File: config.mk
export PLATFORM = ihp-sg13g2
export DESIGN_NAME = spi_adc_responder_flat
export DESIGN_NICKNAME = d
export VERILOG_FILES = /design/src/rtl/spi_adc_responder_if.sv /design/src/rtl/spi_adc_responder.sv /design/src/flat_wrapper.sv
export SDC_FILE = /design/constraint.sdc
export NUM_CORES = 1
export LEC_CHECK = 0
export ABC_AREA = 1
export BUFFER_PORTS_ARGS = -buffer_cell sg13g2_buf_4
export CAP_MARGIN = 20
export CORE_UTILIZATION = 50
export DETAILED_ROUTE_END_ITERATION = 16
export PLACE_DENSITY = 0.78
export SETUP_SLACK_MARGIN = 0.05
export SLEW_MARGIN = 20
export SYNTH_ARGS = -nofsm -noshare
export SYNTH_HDL_FRONTEND = slang
export SYNTH_SLANG_ARGS = --single-unit
File: constraint.sdc
create_clock -name clk -period 2.9 [get_ports clk]
set_input_delay 0.435 -clock clk [delete_from_list [all_inputs] [get_ports clk]]
set_output_delay 0.435 -clock clk [all_outputs]
set_load 0.02 [all_outputs]
File: src/rtl/spi_adc_responder_if.sv
// Sample stream and SPI pin bundle for the emulated ADC channel.
// The master side is the sample source and the SPI capture block; the slave side is the responder.
interface spi_adc_responder_if #(
  parameter int DATA_W = 10
);
  logic              spi_clk;
  logic              cs;
  logic              sdo;
  logic              sdo_oe;
  logic [DATA_W-1:0] s_data;
  logic              s_valid;
  logic              s_ready;

  modport master (
    output spi_clk, cs, s_data, s_valid,
    input  sdo, sdo_oe, s_ready
  );

  modport slave (
    input  spi_clk, cs, s_data, s_valid,
    output sdo, sdo_oe, s_ready
  );
endinterface

File: src/rtl/spi_adc_responder.sv
// SPI responder emulating one 10-bit ADC channel: buffers samples in a small FIFO
// and shifts each one out MSB-first, framed by zeros, on spi_clk falling edges.
module spi_adc_responder #(
  parameter int DATA_W      = 10,
  parameter int LEAD_ZEROS  = 3,
  parameter int FRAME_BITS  = 16,
  parameter int FIFO_DEPTH  = 4,
  parameter int SYNC_STAGES = 2
) (
  input  logic                 clk,
  input  logic                 reset,
  spi_adc_responder_if.slave   bus,
  input  logic                 underrun_clr,
  output logic                 underrun,
  output logic                 busy,
  output logic [15:0]          frame_count,
  output logic [7:0]           abort_count
);

  localparam int TRAIL_ZEROS = FRAME_BITS - LEAD_ZEROS - DATA_W;
  localparam int PTR_W       = $clog2(FIFO_DEPTH);
  localparam int CNT_W       = $clog2(FRAME_BITS);
  localparam logic [CNT_W-1:0] LAST_CNT = CNT_W'(FRAME_BITS - 2);
  localparam logic [PTR_W:0]   FULL_OCC = (PTR_W + 1)'(FIFO_DEPTH);

  typedef enum logic [1:0] {IDLE, SHIFT, HOLD} state_t;

  state_t                  state_reg;
  logic [SYNC_STAGES-1:0]  sclk_sync_reg;
  logic [SYNC_STAGES-1:0]  cs_sync_reg;
  logic                    sclk_last_reg;
  logic                    cs_last_reg;
  logic [FRAME_BITS-1:0]   shreg_reg;
  logic [CNT_W-1:0]        bit_cnt_reg;
  logic                    sdo_reg;
  logic [DATA_W-1:0]       last_sample_reg;
  logic                    underrun_reg;
  logic [15:0]             frame_count_reg;
  logic [7:0]              abort_count_reg;

  logic [DATA_W-1:0]       mem [FIFO_DEPTH];
  logic [PTR_W-1:0]        wr_ptr_reg;
  logic [PTR_W-1:0]        rd_ptr_reg;
  logic [PTR_W:0]          occ_reg;

  logic                    sclk_s;
  logic                    cs_s;
  logic                    sclk_fall;
  logic                    cs_fall;
  logic                    fifo_nonempty;
  logic                    push;
  logic                    load;
  logic                    pop;
  logic [DATA_W-1:0]       load_sample;
  logic [FRAME_BITS-1:0]   load_word;

  // Pin synchronisers plus one edge-detect register; idle levels are spi_clk=0, cs=1.
  always_ff @(posedge clk or posedge reset) begin
    if (reset) begin
      sclk_sync_reg <= '0;
      cs_sync_reg   <= '1;
      sclk_last_reg <= 1'b0;
      cs_last_reg   <= 1'b1;
    end else begin
      sclk_sync_reg[0] <= bus.spi_clk;
      cs_sync_reg[0]   <= bus.cs;
      for (int i = 1; i < SYNC_STAGES; i++) begin
        sclk_sync_reg[i] <= sclk_sync_reg[i-1];
        cs_sync_reg[i]   <= cs_sync_reg[i-1];
      end
      sclk_last_reg <= sclk_s;
      cs_last_reg   <= cs_s;
    end
  end

  assign sclk_s    = sclk_sync_reg[SYNC_STAGES-1];
  assign cs_s      = cs_sync_reg[SYNC_STAGES-1];
  assign sclk_fall = sclk_last_reg & ~sclk_s;
  assign cs_fall   = cs_last_reg & ~cs_s;

  assign fifo_nonempty = (occ_reg != '0);
  assign bus.s_ready   = (occ_reg < FULL_OCC);
  assign push          = bus.s_valid & bus.s_ready;
  assign load          = (state_reg == IDLE) & cs_fall;
  // A push landing on an empty FIFO during a load is not bypassed: pop needs registered occupancy.
  assign pop           = load & fifo_nonempty;

  assign load_sample = fifo_nonempty ? mem[rd_ptr_reg] : last_sample_reg;
  assign load_word   = FRAME_BITS'(load_sample) << TRAIL_ZEROS;

  always_ff @(posedge clk) begin
    if (push) begin
      mem[wr_ptr_reg] <= bus.s_data;
    end
  end

  always_ff @(posedge clk or posedge reset) begin
    if (reset) begin
      wr_ptr_reg <= '0;
      rd_ptr_reg <= '0;
      occ_reg    <= '0;
    end else begin
      if (push) wr_ptr_reg <= wr_ptr_reg + PTR_W'(1);
      if (pop)  rd_ptr_reg <= rd_ptr_reg + PTR_W'(1);
      case ({push, pop})
        2'b10:   occ_reg <= occ_reg + (PTR_W + 1)'(1);
        2'b01:   occ_reg <= occ_reg - (PTR_W + 1)'(1);
        default: occ_reg <= occ_reg;
      endcase
    end
  end

  always_ff @(posedge clk or posedge reset) begin
    if (reset) begin
      state_reg       <= IDLE;
      shreg_reg       <= '0;
      bit_cnt_reg     <= '0;
      sdo_reg         <= 1'b0;
      last_sample_reg <= '0;
      underrun_reg    <= 1'b0;
      frame_count_reg <= '0;
      abort_count_reg <= '0;
    end else begin
      // A new underrun beats a coincident clear.
      underrun_reg <= (underrun_reg & ~underrun_clr) | (load & ~fifo_nonempty);
      case (state_reg)
        IDLE: begin
          sdo_reg <= 1'b0;
          if (cs_fall) begin
            state_reg   <= SHIFT;
            shreg_reg   <= load_word;
            bit_cnt_reg <= '0;
            sdo_reg     <= load_word[FRAME_BITS-1];
            if (fifo_nonempty) last_sample_reg <= mem[rd_ptr_reg];
          end
        end
        SHIFT: begin
          // cs rising outranks a coincident spi_clk fall.
          if (cs_s) begin
            state_reg <= IDLE;
            sdo_reg   <= 1'b0;
            if (abort_count_reg != 8'hFF) abort_count_reg <= abort_count_reg + 8'd1;
          end else if (sclk_fall) begin
            bit_cnt_reg <= bit_cnt_reg + CNT_W'(1);
            shreg_reg   <= shreg_reg << 1;
            sdo_reg     <= shreg_reg[FRAME_BITS-2];
            if (bit_cnt_reg == LAST_CNT) begin
              state_reg       <= HOLD;
              sdo_reg         <= 1'b0;
              frame_count_reg <= frame_count_reg + 16'd1;
            end
          end
        end
        HOLD: begin
          sdo_reg <= 1'b0;
          if (cs_s) state_reg <= IDLE;
        end
        default: begin
          state_reg <= IDLE;
          sdo_reg   <= 1'b0;
        end
      endcase
    end
  end

  assign bus.sdo     = sdo_reg;
  assign bus.sdo_oe  = ~cs_s;
  assign underrun    = underrun_reg;
  assign busy        = (state_reg == SHIFT);
  assign frame_count = frame_count_reg;
  assign abort_count = abort_count_reg;

endmodule

File: src/flat_wrapper.sv
// flat-port wrapper written by rule: the top's interface ports become plain ports
module spi_adc_responder_flat 
#(
  parameter int DATA_W      = 10,
  parameter int LEAD_ZEROS  = 3,
  parameter int FRAME_BITS  = 16,
  parameter int FIFO_DEPTH  = 4,
  parameter int SYNC_STAGES = 2
)
  (clk, reset, underrun_clr, underrun, busy, frame_count, abort_count, bus_spi_clk, bus_cs, bus_s_data, bus_s_valid, bus_sdo, bus_sdo_oe, bus_s_ready);
  spi_adc_responder_if #(.DATA_W(DATA_W)) bus_i ();
  input  logic clk;
  input  logic reset;
  input  logic underrun_clr;
  output logic underrun;
  output logic busy;
  output logic [15:0] frame_count;
  output logic [7:0] abort_count;
  input wire logic [$bits(bus_i.spi_clk)-1:0] bus_spi_clk;
  input wire logic [$bits(bus_i.cs)-1:0] bus_cs;
  input wire logic [$bits(bus_i.s_data)-1:0] bus_s_data;
  input wire logic [$bits(bus_i.s_valid)-1:0] bus_s_valid;
  output wire logic [$bits(bus_i.sdo)-1:0] bus_sdo;
  output wire logic [$bits(bus_i.sdo_oe)-1:0] bus_sdo_oe;
  output wire logic [$bits(bus_i.s_ready)-1:0] bus_s_ready;
  assign bus_i.spi_clk = bus_spi_clk;
  assign bus_i.cs = bus_cs;
  assign bus_i.s_data = bus_s_data;
  assign bus_i.s_valid = bus_s_valid;
  assign bus_sdo = bus_i.sdo;
  assign bus_sdo_oe = bus_i.sdo_oe;
  assign bus_s_ready = bus_i.s_ready;
  spi_adc_responder #(.DATA_W(DATA_W), .LEAD_ZEROS(LEAD_ZEROS), .FRAME_BITS(FRAME_BITS), .FIFO_DEPTH(FIFO_DEPTH), .SYNC_STAGES(SYNC_STAGES)) u_core (.clk(clk), .reset(reset), .bus(bus_i), .underrun_clr(underrun_clr), .underrun(underrun), .busy(busy), .frame_count(frame_count), .abort_count(abort_count));
endmodule
# After elaboration in Yosys (flattened, before gate mapping)
# Memories as Yosys holds them, arrays and structs flattened.
# Index checks and enable logic that the tools add are counted.
[word_totals] ramBits=40 output_inout_bits=29 latch_bits=0 n_memories=1 elab_cells=79 regBits=70 rom_bits=0
[classes] mul=0 add_sub_neg=7 n_bitwise=12 order_cmp=1 eq_ne=12 n_reduce_logical=9 n_mux=22 div_mod_pow=0 n_shift=0
[memory_table] name="u_core.mem" depth=4 word_bits=10 rd=1 rd_clocked_by_memory_dff=0 wr=1 line="spi_adc_responder.sv:41" source="logic [DATA_W-1:0] mem [FIFO_DEPTH];"
[op_table] cell="$mux 15" count=3
[op_table] cell="$pmux 15 s2" count=1
[op_table] cell="$add 16x1->16 const B" count=1
[op_table] cell="$mux 4" count=3
[op_table] cell="$reduce_and 4->1" count=3
[op_table] cell="$mux 10" count=1
[op_table] cell="$mux 2" count=5
[op_table] cell="$add 8x1->8 const B" count=1
[op_table] cell="$ne 8x8->1 const B" count=1
[op_table] cell="$pmux 4 s2" count=1
[op_table] cell="$and 1x1->1" count=7
[op_table] cell="$mux 1" count=6
[op_table] cell="$ne 2x1->1 const B" count=3
[op_table] cell="$ne 3x1->1 const B" count=2
[op_table] cell="$pmux 2 s3" count=1
[op_table] cell="$pmux 3 s2" count=1
[op_table] cell="$add 2x1->2 const B" count=2
[op_table] cell="$add 4x1->4 const B" count=1
[op_table] cell="$eq 2x1->1 const B" count=2
[op_table] cell="$eq 2x2->1 const B" count=2
[op_table] cell="$eq 4x4->1 const B" count=1
[op_table] cell="$not 1->1" count=4
[op_table] cell="$reduce_bool 2->1" count=2
[op_table] cell="$add 3x1->3 const B" count=1
[op_table] cell="other kinds (8)" count=8

# Logic depth before layout (Yosys ltp)
# Gate-level depths: netlist of the first run.
[depth] word_depth=6 depth_mapped=9

# Least setup slack after synthesis of the first run
# Ideal clock, no wire load.
[synth_timing] path_kind="register to register" start="register u_core.abort_count_reg[0], in the netlist u_core.abort_count[0]" end="register u_core.abort_count_reg[0], in the netlist u_core.abort_count[0]" t_required_ns=2.773 setup_slack_ns=1.757 t_arrival_ns=1.016 path_stages_with_launch=8 path_cell_list="dfrbpq_1 > nand3_1 > nor2_1 > nand2_1 > nor3_2 > a21oi_1 > buf_4 > xor2_1"
[synth_via] elab_chain_len=2 word_cells_on_any_way=3
[synth_rtl] item="start, declared" line="spi_adc_responder.sv:39" source="logic [7:0] abort_count_reg;"
[synth_rtl] item="start signal, assigned" line="spi_adc_responder.sv:142" source="if (abort_count_reg != 8'hFF) abort_count_reg <= abort_count_reg + 8'd1;"
[synth_rtl] item="branches (longest 2 deep; another with $add 8x1->8)"
# Several ways; the timed one is not identified.
# A chain may end at the register's enable or synchronous reset.

# Final worst setup path of the first run
# Ends and elaborated chain as after synthesis.

==> impl_metrics.env, run 1 <==
export IMPL_ys_types=25
export IMPL_htree_levels=4
export IMPL_nets=630
export IMPL_dp_slack_ps=1340
export IMPL_setup_violations=0
export IMPL_fmax_ghz=0.710
export IMPL_finClkSkew_ps=4.71
export IMPL_wl_um=12900
export IMPL_drt_iter0_drc=208
export IMPL_layout_worst_path_cycle_share_pct=48.6
export IMPL_cp_cell_sequence="nand3_1, nor2_1, nand2_1, nor3_2, a21oi_1, buf_1, xor2_1"
export IMPL_layoutNonFillerInstCount=617
export IMPL_fin_setup_tns_ps=0
export IMPL_grt_metal4_usage_pct=0
export IMPL_grt_metal2_usage_pct=17.4
export IMPL_final_cell_area_mm2=0.00999
export IMPL_num_antenna_cells=0
export IMPL_track_usage_pct=6.67
export IMPL_coreArea_mm2=0.0167
export IMPL_die_w_um=166
export IMPL_vias=3499
export IMPL_drt_pass1_iter_count=4
export IMPL_grt_pass1_wl_um=21900
export IMPL_largest_reg_flops=40
export IMPL_finalMaxSlewViolations=0
export IMPL_fin_crit_ps=1410
export IMPL_tritoncts="done"
export IMPL_start_util_pct=51.1
export IMPL_rsz0062_at_grt="false"
export IMPL_numClockSinks=107
export IMPL_drc=0
export IMPL_crit_path_end_kind="flop"
export IMPL_routedWlPerCell_um=20.9
export IMPL_grt_busiest_layer="Metal2"
export IMPL_dp_cells=595
export IMPL_clockRootBuffer="buf_4"
export IMPL_cts_buffers=17
export IMPL_synthTopCellsByArea="dfrbpq_1 (61%), nand2_1 (8.2%), o21ai_1 (8.1%)"
export IMPL_slowest_stage="dfrbpq_1"
export IMPL_antenna_found_initial=0
export IMPL_grt_max_degree=17
export IMPL_yosys_area_top_type="dfrbpq_1"
export IMPL_ios=45
export IMPL_gp_congestion=0.482
export IMPL_worst_slack_ps=1490
export IMPL_postCtsSetupRepairBufs=0
export IMPL_final_antenna_net_count=0
export IMPL_cap_violations=0
export IMPL_p_leak_nw=484
export IMPL_placed_area_mm2=0.00957
export IMPL_clk_path_buf_depth=2
export IMPL_cp_required_ps=3110
export IMPL_tightest_slew_ps=251
export IMPL_post_cts_resized=0
export IMPL_clk_insertion_delay_late_ps=330
export IMPL_violations="max-fanout violations"
export IMPL_grt_pass1_vias=3624
export IMPL_io_buffers=44
export IMPL_die_area_mm2=0.0275
export IMPL_clk_pin_slew_ps=40
export IMPL_maxSlewHeadroom_pct=90.0
export IMPL_syn_area_mm2=0.00855
export IMPL_die_y_um=166
export IMPL_finalHoldViolCount=0
export IMPL_synth_warnings=1
export IMPL_cp_start_kind="flop"
export IMPL_dpl_hpwl_um=9860
export IMPL_fin_util_pct=59.8
export IMPL_ctsHoldBuffers=0
export IMPL_avgViaCountPerCell=5.67
export IMPL_vdd_ir_drop_worst_mv=3.09
export IMPL_syn_to_final_growth_pct=16.9
export IMPL_yosys_top_cells_count="dfrbpq_1 (107), nand2_1 (96), o21ai_1 (76)"
export IMPL_overflow=0
export IMPL_synth_top_cell_area_share_pct=61.3
export IMPL_arrival_ps=1620
export IMPL_ys_flop_type="dfrbpq_1"
export IMPL_syn_inst=497
export IMPL_avgSynthCellArea_um2=17.2
export IMPL_yosysMostFrequentCell="dfrbpq_1"
export IMPL_seq_area_frac_synth_pct=61.3
export IMPL_drive_gt1_share_pct=11.7
export IMPL_taps=0
export IMPL_rows=34
export IMPL_cp_max_fo=7
export IMPL_slowest_delay_ps=250
export IMPL_metal3_usage_pct=10.2
export IMPL_crit_type="flop to flop"
export IMPL_fanout_violations=1
export IMPL_outcome="complete, but fails checks"
export IMPL_powerDensity_mw_per_mm2=440
export IMPL_hp_class="primary input to flop"
export IMPL_ys_seq_elements=107
==> critical path, delay by kind of cell (launching register included) <==
kind	cells	cell delay, ps
buf+inv	1	170
compound gates	1	170
simple gates	4	580
xor+xnor	1	120
flops	1	250
==> cells by family after synthesis <==
kind of cell / synth area share (%)
other cells: 0.0849
compound gates: 15.0
xor+xnor: 3.57
simple gates: 14.5
buf+inv: 5.52
flops: 61.3
==> placed cells by master (no fill, tap or decap) <==
master	netlist	routed
xor2_1	5	5
a21o_1	1	1
nand2_1	96	96
buf_4	1	45
nor3_2	3	3
inv_4	2	2
nand3_1	8	8
nor3_1	6	6
nand2b_1	5	5
nand4_1	6	6
and2_1	1	1
dfrbpq_1	107	107
xnor2_1	16	16
a21oi_1	39	39
buf_8	0	16
nand2_2	2	2
nor2_2	2	2
buf_1	18	34
nor2b_1	5	5
tiehi	1	40
nand2b_2	1	1
a22oi_1	21	21
inv_1	56	61
o21ai_1	76	76
nor2_1	18	18
nor2b_2	1	1
==> layout make-up <==
cell class / count / area (um^2)
clock buffers: 17 / 392
repair buffers: 78 / 885
multi-input cells: 312 / 2830
clock inverters: 5 / 27.2
fillers: 838 / 6730
flip-flops and latches: 107 / 5240
tie cells: 40 / 290
inverters: 58 / 327
==> metal layers <==
layer	routed length, um	vias to the layer above
Metal1	-	1917
Metal2	7190	1546
Metal3	5550	36
Metal4	133	0
Metal5	0	-
==> worst paths after layout <==
path	startpoint	endpoint	slack (ps)	depth (start not counted)
min in group asynchronous	reset	u_core.wr_ptr_reg[0]	430	2
max reg2reg	u_core.abort_count[0]	u_core.abort_count[0]	1490	7
max	u_core.abort_count[0]	u_core.abort_count[0]	1490	7
min reg2reg	u_core.cs_sync_reg[0]	u_core.cs_sync_reg[1]	190	0
min	bus_spi_clk	u_core.sclk_sync_reg[0]	190	1
max in group asynchronous	reset	u_core.last_sample_reg[1]	1730	5
==> power breakdown <==
| group | total [mW] | internal (mW) | switching, mW |
|---|---|---|---|
| logic | 0.811 | 0.321 | 0.490 |
| clock network | 0.760 | 0.421 | 0.338 |
| registers | 2.82 | 2.65 | 0.178 |
| total | 4.39 | 3.39 | 1.01 |
==> per-stage QoR <==
| stage | hold WS [ps] | total power [mW] |
|---|---|---|
| final | 192 | 4.39 |
| after global routing | 159 | 4.62 |
| after CTS | 177 | 4.42 |
| after detailed placement | 186 | 3.65 |
| after global placement | 186 | 3.60 |
| after floorplan | 184 | 3.38 |
(Power assumes the default switching activity.)
==> inputs of run 2 (changes only) <==
--- a/config.mk
+++ b/config.mk
@@ -10,7 +10,7 @@
 export CAP_MARGIN = 20
 export CORE_UTILIZATION = 50
 export DETAILED_ROUTE_END_ITERATION = 16
-export PLACE_DENSITY = 0.78
+export PLACE_DENSITY = 0.81
 export SETUP_SLACK_MARGIN = 0.05
 export SLEW_MARGIN = 20
 export SYNTH_ARGS = -nofsm -noshare
==> constraint.sdc (replaced) <==
create_clock -name clk -period 1.21 [get_ports clk]
set_input_delay 0.1815 -clock clk [delete_from_list [all_inputs] [get_ports clk]]
set_output_delay 0.1815 -clock clk [all_outputs]
set_load 0.02 [all_outputs]
==> impl_metrics.env, run 2 (synthesized netlist as in run 1, its figures left out) <==
export IMPL_rr_endpoint="u_core.bit_cnt_reg[3]"
export IMPL_multiInputGateArea_mm2=0.00290
export IMPL_maxSlewHeadroom_pct=90.7
export IMPL_final_cell_area_mm2=0.0105
export IMPL_drt_iter0_drc=248
export IMPL_clk_pin_slew_ps=40
export IMPL_avgViaCountPerCell=5.68
export IMPL_whs_path_depth=3
export IMPL_final_antenna_net_count=0
export IMPL_fanout_violations=1
export IMPL_fin_util_pct=62.9
export IMPL_p_sw_mw=2.50
export IMPL_fillCellCount=817
export IMPL_wl_um=13800
export IMPL_ios=45
export IMPL_drc=0
export IMPL_rr_startpoint="u_core.state_reg[1]"
export IMPL_track_usage_pct=6.90
export IMPL_gp_congestion=0.495
export IMPL_cp_start_kind="flop"
export IMPL_whs_endpoint="u_core.underrun"
export IMPL_powerDensity_mw_per_mm2=1020
export IMPL_p_seq_share_pct=62.6
export IMPL_worstHoldStart="underrun_clr"
export IMPL_cts_buffers=17
export IMPL_grt_pass1_vias=3704
export IMPL_grt_max_degree=17
export IMPL_die_w_um=166
export IMPL_overflow=0
export IMPL_drt_pass1_iter_count=4
export IMPL_clk_insertion_delay_late_ps=340
export IMPL_dpl_hpwl_um=10400
export IMPL_nets=673
export IMPL_clockRootBuffer="buf_4"
export IMPL_setup_violations=0
export IMPL_p_int_mw=8.25
export IMPL_antenna_found_initial=0
export IMPL_die_area_mm2=0.0275
export IMPL_grt_metal2_usage_pct=18.1
export IMPL_crit_type="flop to flop"
export IMPL_die_y_um=166
export IMPL_finalPower_mw=10.8
export IMPL_clk_path_buf_depth=2
export IMPL_rows=34
export IMPL_largest_reg_flops=40
export IMPL_pwr_share_clk_pct=16.9
export IMPL_start_util_pct=51.1
export IMPL_sw_frac_of_total_pct=23.2
export IMPL_grt_busiest_layer="Metal2"
export IMPL_metal3_usage_pct=10.4
export IMPL_cap_violations=0
export IMPL_finClkSkew_ps=5.06
export IMPL_violations="max-fanout violations"
export IMPL_layout_worst_path_cycle_share_pct=94.2
export IMPL_drive_gt1_share_pct=17.3
export IMPL_cp_required_ps=1430
export IMPL_outcome="complete, but fails checks"
export IMPL_p_leak_nw=457
export IMPL_finalHoldViolCount=0
export IMPL_placed_area_mm2=0.00982
export IMPL_ff2ff_path_depth=10
export IMPL_mostFrequentLayoutCell="dfrbpq_1"
export IMPL_grt_pass1_wl_um=22300
export IMPL_vdd_ir_drop_worst_mv=18.4
export IMPL_final_cell_mix="dfrbpq_1 (103), nand2_1 (90), o21ai_1 (76)"
export IMPL_coreArea_mm2=0.0167
export IMPL_fmax_ghz=0.878
export IMPL_taps=0
export IMPL_dp_cells=619
export IMPL_fin_crit_ps=1140
export IMPL_hp_class="primary input to flop"
export IMPL_syn_to_final_growth_pct=22.9
export IMPL_routedWlPerCell_um=20.9
export IMPL_grt_metal4_usage_pct=0
export IMPL_crit_path_end_kind="flop"
export IMPL_finalMaxSlewViolations=0
export IMPL_layoutNonFillerInstCount=660
export IMPL_tightest_slew_ps=233
export IMPL_tritoncts="done"
export IMPL_io_buffers=44
export IMPL_regArea_mm2=0.00525
export IMPL_htree_levels=4
export IMPL_pwr_share_comb_pct=20.5
export IMPL_rsz0062_at_grt="true"
export IMPL_num_antenna_cells=0
export IMPL_cp_max_fo=6
export IMPL_arrival_ps=1360
export IMPL_vias=3747
export IMPL_reg2reg_slack_ps=70
export IMPL_numClockSinks=107
==> run 2: worst max path at each step <==
stage,start,to,slack [ps]
global placement,u_core.state_reg[1],u_core.frame_count[14],110
floorplan,u_core.abort_count[0],u_core.abort_count[0],70
CTS,u_core.state_reg[1],u_core.bit_cnt_reg[3],40
global route,u_core.cs_sync_reg[1],u_core.rd_ptr_reg[1],-10
detailed placement,u_core.state_reg[1],u_core.bit_cnt_reg[3],-0.3
finish,u_core.state_reg[1],u_core.bit_cnt_reg[3],70
==> run 2: power groups by stage <==
stage,clock (mW),sequential (mW),combinational [mW]
floorplan,0,6.71,1.40
global route,2.00,6.81,2.49
CTS,1.86,6.73,2.12
detailed placement,0,6.77,2.10
global placement,0,6.74,1.99
finish,1.82,6.73,2.21
==> run 2: per-stage QoR <==
step / hold slack [ps] / TNS, ps / worst slack [ps]
after floorplan: 184 / 0 / 67.1
after global placement: 186 / 0 / 111
after detailed placement: 184 / -0.294 / -0.294
after CTS: 34.2 / 0 / 44.8
after global routing: 13.0 / -18.6 / -11.2
final: 41.2 / 0 / 70.7
==> run 2: worst max-delay path, stage by stage, from the launching register on <==
cell and delay, ps:
dfrbpq_2 200, inv_4 30, nand2_2 50, nor2_2 90
nand2b_2 80, buf_4 90, nand2_2 60, nand3_1 140
nor2b_2 110, and2_1 130, nor3_2 30
==> run 2: cell type report <==
cell class,instances,share of cell area (%)
Clock buffer,17,3.73
Clock inverter,5,0.259
Inverter,58,3.16
Multi-Input combinational cell,312,27.6
Sequential cell,107,49.9
Tie cell,40,2.76
Timing Repair Buffer,121,12.5
==> run 2: metal layers <==
metal / up-vias / wire (um)
Metal4: 0 / 342
Metal5: - / 0
Metal1: 2011 / -
Metal2: 1663 / 7730
Metal3: 73 / 5720
==> run 2: repair_timing <==
action                                 in CTS  in global routing
endpoints found under the hold margin       2                  0
resized for setup                           3                 25
pin swaps                                   0                 12
setup endpoints to repair                   7                 45
hold buffers                                2                  0
setup buffers                               1                 16
==> inputs of run 3 (changes only) <==
--- a/config.mk
+++ b/config.mk
@@ -8,11 +8,11 @@
 export ABC_AREA = 1
 export BUFFER_PORTS_ARGS = -buffer_cell sg13g2_buf_4
 export CAP_MARGIN = 20
+export CORE_MARGIN = 17
 export CORE_UTILIZATION = 50
 export DETAILED_ROUTE_END_ITERATION = 16
-export PLACE_DENSITY = 0.81
+export PLACE_DENSITY_LB_ADDON = 0.1
 export SETUP_SLACK_MARGIN = 0.05
-export SLEW_MARGIN = 20
 export SYNTH_ARGS = -nofsm -noshare
 export SYNTH_HDL_FRONTEND = slang
 export SYNTH_SLANG_ARGS = --single-unit
==> impl_metrics.env, run 3 (synthesized netlist as in run 1, its figures left out) <==
export IMPL_finalHoldViolCount=0
export IMPL_fin_util_pct=62.6
export IMPL_io_buffers=44
export IMPL_final_cell_mix="dfrbpq_1 (106), nand2_1 (92), o21ai_1 (76)"
export IMPL_wl_um=13700
export IMPL_setup_violations=0
export IMPL_coreArea_mm2=0.0167
export IMPL_fanout_violations=1
export IMPL_syn_to_final_growth_pct=22.5
export IMPL_fillCellCount=865
export IMPL_path_buf_inv=3
export IMPL_drc=0
export IMPL_fin_crit_ps=1190
export IMPL_drive_gt1_share_pct=15.7
export IMPL_track_usage_pct=7.09
export IMPL_dp_cells=619
export IMPL_multiInputGateArea_mm2=0.00287
export IMPL_grt_pass1_wl_um=22200
export IMPL_cts_buffers=17
export IMPL_cp_start_kind="flop"
export IMPL_ios=45
export IMPL_cp_required_ps=1430
export IMPL_wl_metal4_um=240
export IMPL_vdd_ir_drop_worst_mv=15.0
export IMPL_num_antenna_cells=0
export IMPL_cp_cell_sequence="inv_4, nand2_2, nor2_2, nand2b_2, nor2_2, buf_2, inv_4, nor2b_2, nand4_1, xnor2_1"
export IMPL_arrival_ps=1410
export IMPL_layout_worst_path_cycle_share_pct=98.1
export IMPL_cp_max_fo=5
export IMPL_routedWlPerCell_um=20.7
export IMPL_rsz0062_at_grt="true"
export IMPL_dpl_hpwl_um=10300
export IMPL_drt_iter0_drc=161
export IMPL_largest_reg_flops=40
export IMPL_numClockSinks=107
export IMPL_wl_metal3_um=5640
export IMPL_violations="max-fanout violations"
export IMPL_tightest_slew_ps=239
export IMPL_finClkSkew_ps=6.89
export IMPL_die_w_um=165
export IMPL_clk_pin_slew_ps=40
export IMPL_clk_insertion_delay_late_ps=340
export IMPL_die_y_um=165
export IMPL_htree_levels=4
export IMPL_clockRootBuffer="buf_4"
export IMPL_avgViaCountPerCell=5.55
export IMPL_vias=3671
export IMPL_slowest_stage="dfrbpq_2"
export IMPL_gp_congestion=0.455
export IMPL_finalMaxSlewViolations=0
export IMPL_regArea_mm2=0.00524
export IMPL_maxSlewHeadroom_pct=90.5
export IMPL_grt_pass1_vias=3722
export IMPL_overflow=0
export IMPL_fmax_ghz=0.842
export IMPL_outcome="complete, but fails checks"
export IMPL_cap_violations=0
export IMPL_powerDensity_mw_per_mm2=1020
export IMPL_nets=674
export IMPL_start_util_pct=51.1
export IMPL_crit_path_end_kind="flop"
export IMPL_taps=0
export IMPL_tritoncts="done"
export IMPL_antenna_found_initial=0
export IMPL_grt_max_degree=17
export IMPL_layoutNonFillerInstCount=661
export IMPL_rows=34
export IMPL_clk_path_buf_depth=2
export IMPL_slowest_delay_ps=200
export IMPL_drt_pass1_iter_count=5
export IMPL_cpLargestDelayFamily="simple AND/OR/NAND/NOR gates"
export IMPL_hp_class="primary input to flop"
export IMPL_wl_metal2_um=7790
export IMPL_p_leak_nw=451
export IMPL_final_antenna_net_count=0
export IMPL_die_area_mm2=0.0271
export IMPL_mostFrequentLayoutCell="dfrbpq_1"
export IMPL_crit_type="flop to flop"
==> run 3: cell count changes in the layout (fill, tap and decap cells not counted), moves of 2 or more <==
cell      delta
nand2_2      -2
nand2_1      +2
nor2_1       +2
dfrbpq_2     -3
dfrbpq_1     +3
nor2_2       -2
==> run 3: timing repair <==
item,in CTS,in global routing
resized for setup,1,18
hold buffers,2,0
setup buffers,1,17
setup endpoints to repair,2,56
pin swaps,1,6
endpoints found under the hold margin,2,0
==> run 3: power breakdown <==
part / internal (mW) / switching (mW)
Sequential: 6.34 / 0.400
Clock: 1.01 / 0.833
Combinational: 0.895 / 1.23
Total: 8.25 / 2.46
==> run 3: area by class of cell <==
class	count	area share, %
tie	40	2.77
clock inverter	5	0.260
sequential	107	50.1
multi-input combinational	312	27.4
inverter	58	3.15
timing repair buffer	122	12.5
clock buffer	17	3.74
==> run 3: layer usage <==
metal   vias to the layer above  track usage [%]  part of all wire (%)
Metal1                     2007                -                     -
Metal2                     1606             18.3                    57
Metal3                       52             10.9                    41
Metal4                        6           0.0338                   1.8
Metal5                        -                0                  0.15
==> run 3: per-stage QoR <==
stage	power [mW]	hold slack, ps	setup slack, ps	TNS, ps	cell area (um^2)
after floorplan	8.11	184	67.1	0	8830
after global placement	8.78	184	110	0	9800
after detailed placement	8.86	184	39.5	0	9800
after CTS	10.7	32.7	45.5	0	10300
after global routing	11.3	24.3	-16.8	-16.8	10500
final	10.7	43.9	22.6	0	10500
==> run 3: worst paths after layout <==
check | from | to | slack (ps) | cells past startpoint
setup / recovery | u_core.state_reg[1] | u_core.frame_count[14] | 20 | 10
max in group asynchronous | reset | u_core.abort_count[6] | 750 | 4
min in group asynchronous | reset | u_core.abort_count[2] | 100 | 2
hold / removal | underrun_clr | u_core.underrun | 40 | 3
setup reg to reg | u_core.state_reg[1] | u_core.frame_count[14] | 20 | 10
hold reg to reg | u_core.cs_sync_reg[0] | u_core.cs_sync_reg[1] | 200 | 0
==> run 3: worst min-delay path, stage by stage <==
cell	delay, ps
buf_4	60
nand2b_1	60
o21ai_1	40
